**config.mk**
```make
export PLATFORM = ihp-sg13g2
export DESIGN_NAME = adder_bist_ctrl
export DESIGN_NICKNAME = d
export VERILOG_FILES = /design/src/rtl/adder_bist_ctrl.sv
export SDC_FILE = /design/constraint.sdc
export NUM_CORES = 1
export LEC_CHECK = 0
export ABC_AREA = 1
export CORE_ASPECT_RATIO = 1.2
export CORE_MARGIN = 24
export CORE_UTILIZATION = 62
export DETAILED_ROUTE_END_ITERATION = 7
export DONT_BUFFER_PORTS = 1
export PLACE_DENSITY = 0.92
export SYNTH_ARGS = -nofsm -noshare
export SYNTH_HDL_FRONTEND = slang
export SYNTH_SLANG_ARGS = --single-unit
```
**constraint.sdc**
```tcl
create_clock -name clk -period 4.9 [get_ports clk]
set_input_delay 0.49 -clock clk [delete_from_list [all_inputs] [get_ports clk]]
set_output_delay 0.49 -clock clk [all_outputs]
set_load 0.01 [all_outputs]
```
**src/rtl/adder_bist_ctrl.sv**
```systemverilog
// adder_bist_ctrl: BIST controller for the registered prefix-adder wrappers.
// Drives wrapper operands from two Galois LFSRs and checks the wrapper's registered
// {cout,sum} against a golden a+b carried through a LATENCY-deep delay line.
// Optional build macro ADDER_BIST_CORNER_EN: vector indices 0..3 become fixed corner
// operands and the LFSRs hold still while those corners are issued.
module adder_bist_ctrl #(
    parameter int unsigned WIDTH   = 64,
    parameter int unsigned LATENCY = 2,
    parameter logic [63:0] SEED_A  = 64'hACE1_0000_0000_0001,
    parameter logic [63:0] SEED_B  = 64'h1234_5678_9ABC_DEF1
) (
    input  logic             clk,
    input  logic             rst_n,
    input  logic             start,
    input  logic [31:0]      num_vec,
    output logic [WIDTH-1:0] op_a,
    output logic [WIDTH-1:0] op_b,
    input  logic [WIDTH-1:0] dut_sum,
    input  logic             dut_cout,
    output logic             busy,
    output logic             done,
    output logic             pass,
    output logic [15:0]      err_count,
    output logic [31:0]      first_err_idx
);

    localparam int unsigned IDX_W = 32;
    localparam int unsigned ERR_W = 16;
    localparam int unsigned HEAD  = LATENCY - 1;
    // x^64+x^63+x^61+x^60+1 for WIDTH=64; the same tap shape is kept for other widths
    localparam logic [WIDTH-1:0] TAPS = (WIDTH'(1) << (WIDTH - 1)) | (WIDTH'(1) << (WIDTH - 2))
                                      | (WIDTH'(1) << (WIDTH - 4)) | (WIDTH'(1) << (WIDTH - 5));
    localparam logic [WIDTH-1:0] SEED_A_W = WIDTH'(SEED_A);
    localparam logic [WIDTH-1:0] SEED_B_W = WIDTH'(SEED_B);
`ifdef ADDER_BIST_CORNER_EN
    localparam logic [WIDTH-1:0] PAT_5 = WIDTH'({WIDTH{2'b01}});
    localparam logic [WIDTH-1:0] PAT_A = WIDTH'({WIDTH{2'b10}});
`endif

    typedef enum logic [1:0] {IDLE, RUN, DRAIN, DONE} state_e;

    state_e             state_q, state_d;
    logic [WIDTH-1:0]   op_a_q, op_a_d, op_b_q, op_b_d;
    logic [WIDTH-1:0]   lfsr_a_q, lfsr_a_d, lfsr_b_q, lfsr_b_d;
    logic [IDX_W-1:0]   num_vec_q, num_vec_d, vec_idx_q, vec_idx_d;
    logic [ERR_W-1:0]   err_q, err_d;
    logic [IDX_W-1:0]   first_q, first_d;
    logic               busy_q, busy_d, done_q, done_d, pass_q, pass_d;

    logic               pipe_vld_q [LATENCY];
    logic [IDX_W-1:0]   pipe_idx_q [LATENCY];
    logic [WIDTH:0]     pipe_exp_q [LATENCY];

    logic [WIDTH-1:0]   src_a, src_b, gen_a, gen_b, gen_a_nx, gen_b_nx;
    logic               line_left, mismatch;
`ifdef ADDER_BIST_CORNER_EN
    logic [IDX_W-1:0]   gen_idx;
`endif

    function automatic logic [WIDTH-1:0] lfsr_step(input logic [WIDTH-1:0] s);
        return (s >> 1) ^ (s[0] ? TAPS : '0);
    endfunction

    function automatic logic [WIDTH-1:0] bit_rev(input logic [WIDTH-1:0] s);
        logic [WIDTH-1:0] r;
        for (int i = 0; i < int'(WIDTH); i++) r[WIDTH-1-i] = s[i];
        return r;
    endfunction

    // LFSR source: seeds when a run is being launched, running state inside RUN
    always_comb begin
        src_a = SEED_A_W;
        src_b = SEED_B_W;
        if (state_q == RUN) begin
            src_a = lfsr_a_q;
            src_b = lfsr_b_q;
        end
`ifdef ADDER_BIST_CORNER_EN
        gen_idx = (state_q == RUN) ? vec_idx_q + 32'd1 : '0;
`endif
    end

    // Next operand pair and advanced LFSR values for the vector about to be issued
    always_comb begin
        gen_a    = src_a;
        gen_b    = bit_rev(src_b);
        gen_a_nx = lfsr_step(src_a);
        gen_b_nx = lfsr_step(src_b);
`ifdef ADDER_BIST_CORNER_EN
        if (gen_idx < 32'd4) begin
            gen_a_nx = src_a;
            gen_b_nx = src_b;
            case (gen_idx[1:0])
                2'd0:    begin gen_a = '0;    gen_b = '0;        end
                2'd1:    begin gen_a = '1;    gen_b = WIDTH'(1); end
                2'd2:    begin gen_a = '1;    gen_b = '1;        end
                default: begin gen_a = PAT_5; gen_b = PAT_A;     end
            endcase
        end
`endif
    end

    // Entries still in flight once the head has been consumed this cycle
    always_comb begin
        line_left = 1'b0;
        for (int i = 0; i < int'(LATENCY) - 1; i++) line_left = line_left | pipe_vld_q[i];
    end

    // Next-state, operand issue and result bookkeeping
    always_comb begin
        state_d   = state_q;
        op_a_d    = '0;
        op_b_d    = '0;
        lfsr_a_d  = lfsr_a_q;
        lfsr_b_d  = lfsr_b_q;
        num_vec_d = num_vec_q;
        vec_idx_d = vec_idx_q;
        err_d     = err_q;
        first_d   = first_q;

        mismatch = pipe_vld_q[HEAD] && ({dut_cout, dut_sum} != pipe_exp_q[HEAD]);
        if (mismatch) begin
            if (err_q != '1) err_d = err_q + 16'd1;
            if (err_q == '0) first_d = pipe_idx_q[HEAD];
        end

        case (state_q)
            IDLE, DONE: begin
                if (start) begin
                    num_vec_d = num_vec;
                    vec_idx_d = '0;
                    err_d     = '0;
                    first_d   = '1;
                    lfsr_a_d  = SEED_A_W;
                    lfsr_b_d  = SEED_B_W;
                    if (num_vec == '0) begin
                        state_d = DONE;
                    end else begin
                        state_d  = RUN;
                        op_a_d   = gen_a;
                        op_b_d   = gen_b;
                        lfsr_a_d = gen_a_nx;
                        lfsr_b_d = gen_b_nx;
                    end
                end
            end
            RUN: begin
                if (vec_idx_q == num_vec_q - 32'd1) begin
                    state_d = DRAIN;
                end else begin
                    op_a_d    = gen_a;
                    op_b_d    = gen_b;
                    lfsr_a_d  = gen_a_nx;
                    lfsr_b_d  = gen_b_nx;
                    vec_idx_d = vec_idx_q + 32'd1;
                end
            end
            DRAIN: begin
                if (!line_left) state_d = DONE;
            end
            default: state_d = IDLE;
        endcase

        busy_d = (state_d == RUN) || (state_d == DRAIN);
        done_d = (state_d == DONE);
        pass_d = (state_d == DONE) && (err_d == '0);
    end

    // State, operand, result and delay-line registers
    always_ff @(posedge clk) begin
        if (!rst_n) begin
            state_q   <= IDLE;
            op_a_q    <= '0;
            op_b_q    <= '0;
            lfsr_a_q  <= SEED_A_W;
            lfsr_b_q  <= SEED_B_W;
            num_vec_q <= '0;
            vec_idx_q <= '0;
            err_q     <= '0;
            first_q   <= '1;
            busy_q    <= 1'b0;
            done_q    <= 1'b0;
            pass_q    <= 1'b0;
            for (int i = 0; i < int'(LATENCY); i++) begin
                pipe_vld_q[i] <= 1'b0;
                pipe_idx_q[i] <= '0;
                pipe_exp_q[i] <= '0;
            end
        end else begin
            state_q   <= state_d;
            op_a_q    <= op_a_d;
            op_b_q    <= op_b_d;
            lfsr_a_q  <= lfsr_a_d;
            lfsr_b_q  <= lfsr_b_d;
            num_vec_q <= num_vec_d;
            vec_idx_q <= vec_idx_d;
            err_q     <= err_d;
            first_q   <= first_d;
            busy_q    <= busy_d;
            done_q    <= done_d;
            pass_q    <= pass_d;
            // op registers hold a live vector exactly while in RUN
            pipe_vld_q[0] <= (state_q == RUN);
            pipe_idx_q[0] <= vec_idx_q;
            pipe_exp_q[0] <= {1'b0, op_a_q} + {1'b0, op_b_q};
            for (int i = 1; i < int'(LATENCY); i++) begin
                pipe_vld_q[i] <= pipe_vld_q[i-1];
                pipe_idx_q[i] <= pipe_idx_q[i-1];
                pipe_exp_q[i] <= pipe_exp_q[i-1];
            end
        end
    end

    assign op_a          = op_a_q;
    assign op_b          = op_b_q;
    assign busy          = busy_q;
    assign done          = done_q;
    assign pass          = pass_q;
    assign err_count     = err_q;
    assign first_err_idx = first_q;

endmodule

```
* Word-level counts from Yosys, hierarchy flattened
Memory sizes are Yosys's and may differ from the RTL's.
Index checks and enable logic that the tools add are counted.
** Word-level totals
- Register bits :: 373
- RAM bits :: 196
- Input port bits :: 100
- Output and inout port bits :: 179
- Logic and storage cells :: 93
- Memories :: 3
** Memories
- pipe_exp_q :: words 2, width 65, rd ports 2, clocked after memory_dff 0, wr ports 2, RTL line 52 : logic [WIDTH:0] pipe_exp_q [LATENCY];
- pipe_idx_q :: words 2, width 32, rd ports 2, clocked after memory_dff 0, wr ports 2, RTL line 51 : logic [IDX_W-1:0] pipe_idx_q [LATENCY];
- pipe_vld_q :: words 2, width 1, rd ports 2, clocked after memory_dff 0, wr ports 2, RTL line 50 : logic pipe_vld_q [LATENCY];
** Operators by class
- Add/subtract/negate cells :: 4
- Equal/unequal tests :: 11
- Multiplexer cells :: 44
- Bitwise logic cells :: 8
- Reduce and logical (&&, ||, !) cells :: 11
** Operators with widths (number)
- two-way mux 64 bit :: 16
- one-hot mux 64 bit (2 select lines) :: 4
- two-way mux 32 bit :: 8
- two-way mux 65 bit :: 2
- XOR 63 x 64 -> 64 bit :: 2
- adder 64 x 64 -> 65 bit :: 1
- inequality test 65 bit :: 1
- two-way mux 16 bit :: 4
- one-hot mux 32 bit (2 select lines) :: 1
- adder 32 x 1 -> 32 bit, second input constant :: 1
- equality test 32 bit :: 1
- zero test 16 bit :: 2
- zero test 32 bit :: 1
- subtractor 32 x 1 -> 32 bit, second input constant :: 1
- adder 16 x 1 -> 16 bit, second input constant :: 1
- inequality test 16 bit, second input constant :: 1
- equality test 2 bit, second input constant :: 4
- two-way mux 2 bit :: 4
- bitwise OR 1 bit :: 6
- one-hot mux 2 bit (3 select lines) :: 1
- equality test 2 x 1 -> 1 bit, second input constant :: 2
- two-way mux 1 bit :: 4
- inequality test 2 bit, second input constant :: 2
- AND reduction 3 bit :: 1
- 6 further kinds :: 7

* Longest topological paths before layout
Gate-level depths: netlist of run 1.
- Depth after elaboration :: 7
- Mapped depth :: 58
- Gate-level depth less buffers :: 57

* Worst setup path before layout of run 1
No wires, ideal clock.
- Path type :: register to register
- Start :: register num_vec_q[0]
- End :: register lfsr_a_q[1]
- Setup time :: 0.126 ns
- Data arrival time :: 3.358 ns
- Data required time :: 4.774 ns
- Slack :: 1.415 ns
- Stages on the path, launching flop included :: 47
- Buffers on the path :: 5
- Period minus slack after synthesis :: 3.485 ns
- Cells stage by stage :: dfrbpq_1 nor2_2 nand2_2 nor2_2 inv_2 nor2_2 inv_2 nor2_2 inv_2 nor2_2 inv_2 nor3_2 nand2_2 nor2_2 nand2_2 nor2_2 nand2_2 nor2_2 (+11 left out) nor2_2 nand2_2 nor2_2 inv_2 nor3_2 nand2b_1 xnor2_1 nand4_1 buf_8 nand2_2 buf_8 nand2_2 buf_16 inv_16 nand2_2 buf_8 buf_16 o21ai_1
** Between the ends
- Longest elaborated chain between the ends :: 4
** Ends and longest elaborated chain
- start, declared :: RTL line 45 : logic [IDX_W-1:0] num_vec_q, num_vec_d, vec_idx_q, vec_idx_d;
- start signal, assigned :: RTL line 195 : num_vec_q <= num_vec_d;
- subtractor 32 x 1 -> 32 bit :: RTL line 148 : if (vec_idx_q == num_vec_q - 32'd1) begin
- equality test 32 bit :: RTL line 148
- inequality test 2 bit (no source line)
- AND reduction 3 bit (no source line)
- end signal, assigned :: RTL line 193 : lfsr_a_q <= lfsr_a_d;
- end, declared :: RTL line 44 : logic [WIDTH-1:0] lfsr_a_q, lfsr_a_d, lfsr_b_q, lfsr_b_d;
No other way between the ends.
A chain may end at the register's enable or synchronous reset.

* Worst setup path in the final report of run 1
- Start :: register num_vec_q[0]
- End :: register lfsr_b_q[26]
** Between the ends
- Longest elaborated chain between the ends :: 4
** Ends and longest elaborated chain
- subtractor 32 x 1 -> 32 bit :: RTL line 148
- equality test 32 bit :: RTL line 148
- inequality test 2 bit (no source line)
- AND reduction 3 bit (no source line)
- end signal, assigned :: RTL line 194 : lfsr_b_q <= lfsr_b_d;
- end, declared :: RTL line 44
No other way between the ends.

==> results of run 1 <==
Yosys cell counts (all sizes together) (21+ instances only):
library cell and number:
a21oi 318, xor2 25, nor3 39, nand2 474, o21ai 268, buf 145
inv 530, a22oi 21, dfrbpq 569, nor2b 61, nor4 25, nand3 88
nor2 345, xnor2 112
power groups by stage:
stage | Combinational [µW] | Clock, µW | Sequential (µW)
after detailed placement | 2480 | 0 | 8300
after global placement | 2370 | 0 | 8270
after CTS | 2600 | 4310 | 8280
after floorplan | 2300 | 0 | 8020
after global routing | 2980 | 4470 | 8350
final | 2680 | 4310 | 8270
registers in the layout, indices dropped and copies added, names as in the netlist, 2 cells and up:
signal	flops
err_count	16
op_b	64
state_q	2
op_a	64
lfsr_a_q	64
vec_idx_q	32
pipe_vld_q	2
first_err_idx	32
num_vec_q	32
pipe_exp_q	130
lfsr_b_q	64
pipe_idx_q	64
critical path, delay by kind of cell (launching register included):
| kind | cells | cell delay [ns] |
|---|---|---|
| buffers and inverters | 12 | 1.21 |
| DFF | 1 | 0.19 |
| xor gates and xnor gates | 1 | 0.09 |
| and+or+nand+nor | 33 | 2.82 |
| AOI/OAI and AO/OA | 1 | 0.13 |
final cells by class:
| class | count | area share (%) |
|---|---|---|
| sequential | 569 | 49.1 |
| inverter | 530 | 5.30 |
| timing repair buffer | 124 | 1.63 |
| clock buffer | 98 | 7.83 |
| tie | 569 | 7.27 |
| multi-input combinational | 1844 | 28.9 |
| clock inverter | 1 | 0.00959 |
worst max path at each step:
stage                  from       endpoint  cells past startpoint
6_report       num_vec_q[0]   lfsr_b_q[26]                     47
5_1_grt        num_vec_q[0]   lfsr_b_q[27]                     47
2_1_floorplan  num_vec_q[0]    lfsr_a_q[1]                     46
4_1_cts        num_vec_q[0]    lfsr_b_q[5]                     45
3_3_place_gp   num_vec_q[0]  vec_idx_q[21]                     45
3_5_place_dp   num_vec_q[0]    lfsr_b_q[5]                     45
stage by stage:
step | std cells | utilization, % | setup slack, ns | total power, µW
floorplan | 3657 | - | 1.42 | 10300
CTS | 3733 | 72.0 | 0.294 | 15200
finish | 3735 | 72.1 | 0.351 | 15300
detailed placement | 3634 | 66.4 | 0.495 | 10800
global route | 3735 | 72.1 | 0.00876 | 15800
global placement | 3634 | 66.4 | 0.726 | 10600
layer usage:
metal	up-vias	GRT usage (%)	part of all wire [%]
Metal5	-	0	0.094
Metal4	15	0.817	7.1
Metal3	1107	18.6	44
Metal2	9753	30.4	49
Metal1	10800	-	-
cells by family after synthesis:
group,synth area share [%]
xor+xnor,4.03
buf+inv,10.2
other cells,0.0147
compound gates,11.4
flops,56.5
simple gates,17.8
what timing repair did:
action,in CTS,in global routing
endpoints found under the hold margin,0,0
setup buffers,0,2
gates resized for setup,0,1
setup endpoints to repair,0,35
==> out/metrics.csv, run 1 <==
stage,metric,value,unit
setup_path,path_common_cell,nor2_2,
layout,nets,3827,
floorplan,num_rows,81,
cts,clk_path_buf_depth,3,
sta,fin_crit_sh,92.8,%
floorplan,core_area,78800,µm²
floorplan,nWellTaps,0,
logic_synthesis,yosys.area.top_type,dfrbpq_1,
sta,rsz0062_at_grt,no,
pwr,p_comb_share,17.6,%
logic_synthesis,synth-seq-cells,569,
layout,ff_latch_area,27900,µm²
layout,multi_input_area,16400,µm²
cts,cts_buffers,89,
setup_path,r2r_start,num_vec_q[0],
placement,port_buffers,0,
job,cap_violations,0,
placement,gp_congestion,0.572,
detailed_routing,drt_wl_total,103000,µm
sta,max_freq,0.220,GHz
setup_path,cp_slowest_cell,buf_1,
grt,antenna_found_initial,0,
outcome,run_status,"finished, violations left",
logic_synthesis,synth_cell_types,37,
setup_path,r2r_slack,0.35,ns
grt,grt_pass1_vias,20700,
worst_hold_path,worstHoldStart,pipe_exp_q[0][13],
detailed_routing,ant_nets,0,
floorplan,dieArea,109000,µm²
floorplan,floorplan.initialDensity,62.6,%
pwr,peakVddDrop,6.78,mV
grt,grt_pass1_wl,154000,µm
cts,cts_tree,done,
setup_path,rr_endpoint,lfsr_b_q[26],
detailed_routing,drtPass1Iterations,5,
pwr,internal_power,11400,µW
pwr,p_leak,1.79,µW
setup_path,required,5.10,ns
floorplan,die_h,357,µm
sta,holdWs,0.250,ns
detailed_routing,drc_errors,0,
outcome,failed_checks,fanout limit,
placement,dp.final_hpwl,71500,µm
logic_synthesis,yosys_warnings,1,
detailed_routing,drt-metal2-wl,50700,µm
cts,clk_latency,0.33,ns
grt,overflow,0,
detailed_routing,drt_iter0_markers,1672,
pwr,cellPowerDensity,269,nW/µm²
cts,clk_pin_slew,0.02,ns
setup_path,r2r_cells,47,
logic_synthesis,synthesis.area,49300,µm²
layout,area_growth,15.1,%
layout,drive_gt1_share,5.70,%
pwr,clockPowerShare,28.2,%
sta,layout_min_cycle_time,4.55,ns
worst_hold_path,min_path_type,flip-flop to flip-flop,
pwr,swShare,25.2,%
detailed_routing,drt-wirelength-per-cell,27.5,µm
pwr,switchingPower,3840,µW
setup_path,cp-start-kind,flip-flop,
detailed_routing,vias,21700,
sta,fin_setup_tns,0,ns
setup_path,crit_type,flip-flop to flip-flop,
setup_path,arrival,4.75,ns
sta,final-hold-violation-count,0,
sta,drv_fanout,1,
setup_path,critPathMaxStageDelay,0.24,ns
logic_synthesis,ys_top_cells_by_area,"dfrbpq_1 (57%), nand2_1 (6.5%), a21oi_1 (5.9%)",
worst_hold_path,hold_depth,2,
layout,final_area,56800,µm²
worst_hold_path,min_to,pipe_exp_q[0][78],
detailed_routing,metal3_length,44800,µm
logic_synthesis,syn_area_per_cell,16.0,µm²
logic_synthesis,seq_area_frac_synth,56.5,%
logic_synthesis,netlist.area_leader.share,56.5,%
sta,worstMarginPinSlew,0.642,ns
cts,hold_buffers,0,
setup_path,path_max_fanout,8,
cts,cts_root_buf,buf_16,
floorplan,ios,279,
layout,n_antenna_cell,0,
pwr,seqPwrFrac,54.2,%
detailed_routing,viasPerCell,5.81,
logic_synthesis,ys.flop_type,dfrbpq_1,
floorplan,dieWidth,305,µm
grt,grt_max_degree,305,
sta,max_slew_margin,74.4,%
layout,nFillCells,3110,
grt,grt_usage,12.1,%
logic_synthesis,syn-instance-count,3089,
cts,cts.sinks,569,
sta,final.setup_skew,0.0230,ns
cts,cts_max_level,4,
sta,drv_slew,0,
setup_path,end_kind,flip-flop,
layout,final_cell_mix,"dfrbpq_1 (569), tiehi (569), inv_1 (484)",
detailed_routing,wl_metal4,7290,µm
sta,setup_viol,0,
placement,place_area,52300,µm²
(Power assumes the default switching activity.)
==> run 2, diff against run 1 <==
Settings changed: CTS_BUF_LIST from default to sg13g2_buf_4 sg13g2_buf_8 sg13g2_buf_16, PLACE_DENSITY 0.92 to 0.88.
==> run 2 against run 1 <==
Compared with the run above: the run still ends with fanout limit unresolved; total power shrank 0.93%; maximum frequency grew 2.0%; clock-buffer cell count is the same; sequential power is essentially flat; worst hold slack gained 0.0013 ns; flip-flop and latch count is the same; first-iteration DRC count shrank 32%; cell area is essentially flat; critical path type unchanged; largest cell class unchanged; largest power group unchanged.
==> out/metrics.csv, run 2 (synthesis results as in run 1) <==
stage,metric,value,unit,change
sta,max_slew_margin,75.0,%,+0.56 points
sta,final.setup_skew,0.0227,ns,-0.000321 ns
sta,fin_crit_sh,91.1,%,-1.8 points
setup_path,rr_endpoint,lfsr_b_q[22],,
cts,clk_path_buf_depth,3,,unchanged
layout,final_cell_mix,"dfrbpq_1 (569), tiehi (569), inv_1 (484)",,
placement,dp.final_hpwl,70700,µm,-1.2%
cts,cts_buffers,89,,unchanged
sta,drv_fanout,1,,unchanged
grt,overflow,0,,unchanged
setup_path,required,5.09,ns,about the same
cts,cts_root_buf,buf_16,,
setup_path,cp_slowest_cell,buf_1,,
grt,grt_max_degree,305,,unchanged
sta,max_freq,0.224,GHz,+2.0%
worst_hold_path,min_path_type,flip-flop to flip-flop,,
floorplan,dieWidth,305,µm,unchanged
sta,final-hold-violation-count,0,,unchanged
worst_hold_path,worstHoldStart,pipe_idx_q[0][28],,
sta,setup_viol,0,,unchanged
setup_path,path_max_fanout,8,,unchanged
setup_path,r2r_start,num_vec_q[1],,
grt,grt_pass1_vias,19900,,-3.9%
detailed_routing,drt_wl_total,95000,µm,-7.7%
layout,utilization,72.1,%,about the same
outcome,run_status,"finished, violations left",,
detailed_routing,drt_iter0_markers,1137,,-32%
cts,hold_buffers,0,,unchanged
layout,largest_reg_flops,130,,unchanged
outcome,failed_checks,fanout limit,,
floorplan,dieArea,109000,µm²,unchanged
placement,port_buffers,0,,unchanged
detailed_routing,vias,20500,,-5.4%
floorplan,ios,279,,unchanged
placement,gp_congestion,0.575,,+0.59%
grt,antenna_found_initial,0,,unchanged
detailed_routing,drc_errors,0,,unchanged
cts,cts_max_level,4,,unchanged
detailed_routing,drt-wirelength-per-cell,25.4,µm,-7.7%
floorplan,nWellTaps,0,,unchanged
layout,area_growth,15.2,%,about the same
layout,multi_input_area,16400,µm²,about the same
worst_hold_path,hold_depth,2,,unchanged
worst_hold_path,min_to,pipe_idx_q[0][60],,
cts,cts.sinks,569,,unchanged
layout,ff_latch_area,27900,µm²,unchanged
setup_path,critPathMaxStageDelay,0.20,ns,-0.04 ns
layout,nFillCells,3342,,+7.5%
layout,drive_gt1_share,5.70,%,about the same
setup_path,crit_type,flip-flop to flip-flop,,
setup_path,path_common_cell,nor2_2,,
floorplan,die_h,357,µm,unchanged
setup_path,r2r_slack,0.44,ns,+0.09 ns
detailed_routing,drtPass1Iterations,5,,unchanged
grt,grt_usage,11.2,%,-0.94 points
setup_path,arrival,4.65,ns,-0.10 ns
sta,layout_min_cycle_time,4.46,ns,-0.0875 ns
cts,clk_latency,0.34,ns,about the same
floorplan,floorplan.initialDensity,62.6,%,unchanged
job,cap_violations,0,,unchanged
floorplan,core_area,78800,µm²,unchanged
sta,drv_slew,0,,unchanged
layout,n_antenna_cell,0,,unchanged
grt,grt_pass1_wl,143000,µm,-7.5%
pwr,p_leak,1.74,µW,-2.6%
floorplan,num_rows,81,,unchanged
sta,worstMarginPinSlew,0.628,ns,-0.0140 ns
pwr,peakVddDrop,3.54,mV,-48%
sta,fin_setup_tns,0,ns,unchanged
layout,top_register,pipe_exp_q,,
layout,nets,3830,,+0.078%
cts,cts_tree,done,,
cts,clk_pin_slew,0.02,ns,about the same
detailed_routing,viasPerCell,5.50,,-5.5%
detailed_routing,ant_nets,0,,unchanged
setup_path,cp-start-kind,flip-flop,,
setup_path,r2r_cells,47,,unchanged
setup_path,end_kind,flip-flop,,
pwr,cellPowerDensity,266,nW/µm²,-0.98%
==> run 2: worst max-delay path, delay by kind of cell (launching register included) <==
family                    cells  cell delay (ns)
and+or+nand+nor              31             2.41
DFF                           1             0.19
xor gates and xnor gates      1             0.10
buffers and inverters        12             1.37
AOI/OAI and AO/OA             3             0.26
==> run 2: how the worst max path moves through the flow <==
stage | from | endpoint | slack [ns] | cells after the start
2_1_floorplan | num_vec_q[0] | lfsr_a_q[1] | 1.42 | 46
3_3_place_gp | num_vec_q[0] | lfsr_b_q[22] | 0.60 | 46
3_5_place_dp | num_vec_q[1] | lfsr_b_q[25] | 0.39 | 46
4_1_cts | num_vec_q[1] | lfsr_b_q[25] | 0.33 | 46
5_1_grt | num_vec_q[1] | lfsr_b_q[31] | -0.006 | 47
6_report | num_vec_q[1] | lfsr_b_q[22] | 0.44 | 47
==> run 2: power by group <==
part	internal [µW]	switching [µW]	total, µW
Combinational	861	1730	2590
Clock	2900	1390	4290
Sequential	7660	577	8240
Total	11400	3700	15100
==> run 2: what timing repair did <==
item | CTS | global route
gates resized for setup | 0 | 1
endpoints found under the setup margin | 0 | 13
setup buffers | 0 | 3
==> run 2: per-layer routing <==
metal   up-vias  track usage (%)  routed length (µm)
Metal1    10800                -                   -
Metal4        6            0.563                4220
Metal5        -                0                  29
Metal2     9055             26.7               47000
Metal3      639             18.3               43700
==> run 2: layout make-up <==
type	instances	area share (%)
flip-flops and latches	569	49.1
multi-input cells	1844	28.9
clock buffers	98	7.83
tie cells	569	7.27
inverters	530	5.30
repair buffers	127	1.67
clock inverters	1	0.00958
==> run 2: stage by stage <==
step | setup WS [ns] | cells | power, µW | hold WS, ns | instance area (µm²)
2_1_floorplan | 1.42 | 3657 | 10300 | 0.241 | 53400
5_1_grt | -0.00623 | 3738 | 15700 | 0.252 | 56800
3_5_place_dp | 0.394 | 3636 | 10800 | 0.244 | 52300
6_report | 0.438 | 3738 | 15100 | 0.251 | 56800
3_3_place_gp | 0.598 | 3636 | 10600 | 0.243 | 52300
4_1_cts | 0.332 | 3735 | 15100 | 0.235 | 56800
==> run 3, diff against run 2 <==
Settings changed: CELL_PAD_IN_SITES_DETAIL_PLACEMENT from default to 1, CELL_PAD_IN_SITES_GLOBAL_PLACEMENT from default to 2, CORE_UTILIZATION 62 to 41, MAX_ROUTING_LAYER from default to Metal4, PLACE_DENSITY 0.88 to 0.87.
==> run 3 against run 2 <==
Compared with the run above: the flow still finishes with violations (fanout limit); via count decreased by 4.3%; non-clock buffer count unchanged; cell count stayed put; critical path depth fell by 1; flip-flop and latch count did not move; worst hold slack worse by 0.0047 ns; combinational power about the same; routed wire length grew 9.0%; clock skew is 0.0079 ns lower; global-route usage grew 0.72 points; sequential share of layout area about the same.
==> out/metrics.csv, run 3 (synthesis results as in run 1) <==
stage,metric,value,unit,change
outcome,run_status,"finished, violations left",,
outcome,failed_checks,fanout limit,,
sta,max_freq,0.232,GHz,+3.7%
grt,antenna_found_initial,0,,unchanged
layout,final_cell_mix,"dfrbpq_1 (569), tiehi (569), inv_1 (484)",,
detailed_routing,drt-wirelength-per-cell,27.7,µm,+9.0%
pwr,internal_power,11400,µW,about the same
worst_hold_path,min_path_type,flip-flop to flip-flop,,
cts,cts_setup_buffers,0,,unchanged
cts,cts_max_level,4,,unchanged
floorplan,ios,279,,unchanged
grt,grt_max_degree,305,,unchanged
detailed_routing,drtPass1Iterations,4,,-1
placement,place_area,52300,µm²,about the same
floorplan,num_rows,99,,+22%
sta,setup_slack,0.599,ns,+0.161 ns
layout,multi_input_area,16400,µm²,about the same
grt,grt_most_used_layer,Metal2,,
pwr,switchingPower,3730,µW,+0.90%
pwr,cellPowerDensity,267,nW/µm²,+0.22%
sta,fin_setup_tns,0,ns,unchanged
grt,overflow,0,,unchanged
placement,dp.final_hpwl,82300,µm,+16%
placement,port_buffers,0,,unchanged
detailed_routing,drc_errors,0,,unchanged
setup_path,arrival,4.51,ns,-0.14 ns
cts,cts.sinks,569,,unchanged
detailed_routing,drt_wl_total,104000,µm,+9.0%
setup_path,path_common_cell,nor2_2,,
cts,clk_pin_slew,0.02,ns,about the same
sta,setup_viol,0,,unchanged
setup_path,crit_type,flip-flop to flip-flop,,
detailed_routing,viasPerCell,5.26,,-4.3%
pwr,p_comb_share,17.0,%,-0.2 points
layout,drive_gt1_share,5.64,%,-0.054 points
pwr,peakVddDrop,8.47,mV,+140%
grt,grt_pass1_wl,154000,µm,+8.3%
placement,gp_congestion,0.664,,+15%
cts,cts_buffers,89,,unchanged
cts,cts_resized,0,,unchanged
grt,grt_usage,11.9,%,+0.72 points
sta,rsz0062_at_grt,no,,
detailed_routing,drt_iter0_markers,648,,-43%
setup_path,r2r_slack,0.60,ns,+0.16 ns
detailed_routing,vias,19700,,-4.3%
sta,drv_fanout,1,,unchanged
layout,ff_latch_area,27900,µm²,unchanged
layout,largest_reg_flops,130,,unchanged
cts,clk_latency,0.34,ns,about the same
grt,use_metal3,13.9,%,-4.4 points
floorplan,die_h,428,µm,+20%
pwr,swShare,24.6,%,+0.18 points
job,cap_violations,0,,unchanged
cts,cts_root_buf,buf_16,,
layout,area_growth,15.1,%,about the same
sta,holdWs,0.246,ns,-0.00470 ns
layout,top_register,pipe_exp_q,,
setup_path,path_buf_inv,11,,-1
setup_path,required,5.11,ns,+0.02 ns
setup_path,path_max_fanout,7,,-1
layout,final_area,56800,µm²,about the same
cts,cts_tree,done,,
layout,nFillCells,8100,,+140%
grt,use_metal4,0.151,%,-0.41 points
setup_path,cp-start-kind,flip-flop,,
layout,n_antenna_cell,0,,unchanged
pwr,clockPowerShare,28.6,%,+0.2 points
setup_path,critPathMaxStageDelay,0.20,ns,about the same
floorplan,floorplan.initialDensity,41.7,%,-21 points
sta,layout_min_cycle_time,4.30,ns,-0.161 ns
layout,nets,3830,,unchanged
setup_path,end_kind,flip-flop,,
floorplan,core_area,118000,µm²,+50%
floorplan,dieWidth,365,µm,+19%
sta,worstMarginPinSlew,0.837,ns,+0.210 ns
sta,max_slew_margin,66.6,%,-8.4 points
pwr,p_leak,3.78,µW,+120%
sta,final-hold-violation-count,0,,unchanged
grt,grt.metal2_usage,21.1,%,-5.6 points
cts,hold_buffers,0,,unchanged
sta,drv_slew,0,,unchanged
sta,final.setup_skew,0.0147,ns,-0.00794 ns
placement,dp_slack,0.416,ns,+0.0221 ns
cts,clk_path_buf_depth,3,,unchanged
grt,grt_pass1_vias,21100,,+6.1%
floorplan,dieArea,156000,µm²,+43%
sta,fin_crit_sh,87.8,%,-3.3 points
setup_path,cp_slowest_cell,buf_1,,
pwr,seqPwrFrac,54.4,%,about the same
detailed_routing,ant_nets,0,,unchanged
setup_path,crit_family,simple AND/OR/NAND/NOR gates,,
floorplan,nWellTaps,0,,unchanged
-- run 3: cell types whose count changed in the layout (fill, tap and decap cells not counted) --
cell | previous run | this run
buf_4 | 1 | 0
buf_1 | 123 | 124
buf_2 | 2 | 3
buf_8 | 1 | 0
nor2_2 | 29 | 28
nor2_1 | 316 | 317
-- run 3: path summary, 6_finish.rpt --
check | startpoint | to | depth (start not counted)
worst min register to register | pipe_exp_q[0][22] | pipe_exp_q[0][87] | 2
worst max-delay path | num_vec_q[1] | lfsr_a_q[28] | 46
worst min-delay path | pipe_exp_q[0][22] | pipe_exp_q[0][87] | 2
worst max register to register | num_vec_q[1] | lfsr_a_q[28] | 46
-- run 3: stage by stage --
stage	utilization [%]	std cells	total power [µW]
6_report	48.0	3738	15100
2_1_floorplan	-	3657	10300
3_5_place_dp	44.2	3637	10900
5_1_grt	48.0	3738	15900
4_1_cts	47.9	3736	15300
3_3_place_gp	44.2	3637	10800
-- run 3: cell type report --
cell class,count,area share [%]
repair buffers,127,1.63
multi-input cells,1844,28.9
inverters,530,5.30
flip-flops and latches,569,49.1
clock buffers,98,7.83
tie cells,569,7.27
clock inverters,1,0.00959
-- run 3: tightest hold or removal path: cells and delay by family, from the launching register on --
family        cells  cell delay [ns]
flops             1             0.16
simple gates      1             0.03
buf+inv           1             0.02
-- run 3: layer usage --
metal	wire length, µm	part of all wire (%)
Metal2	56200	54
Metal5	0	0
Metal3	45900	44
Metal4	1420	1.4
-- run 3: power groups by stage --
stage / combinational, µW / clock (µW) / sequential, µW
after floorplan: 2300 / 0 / 8020
after global placement: 2540 / 0 / 8300
after detailed placement: 2600 / 0 / 8320
after CTS: 2620 / 4380 / 8280
after global routing: 2980 / 4560 / 8350
final: 2580 / 4330 / 8240
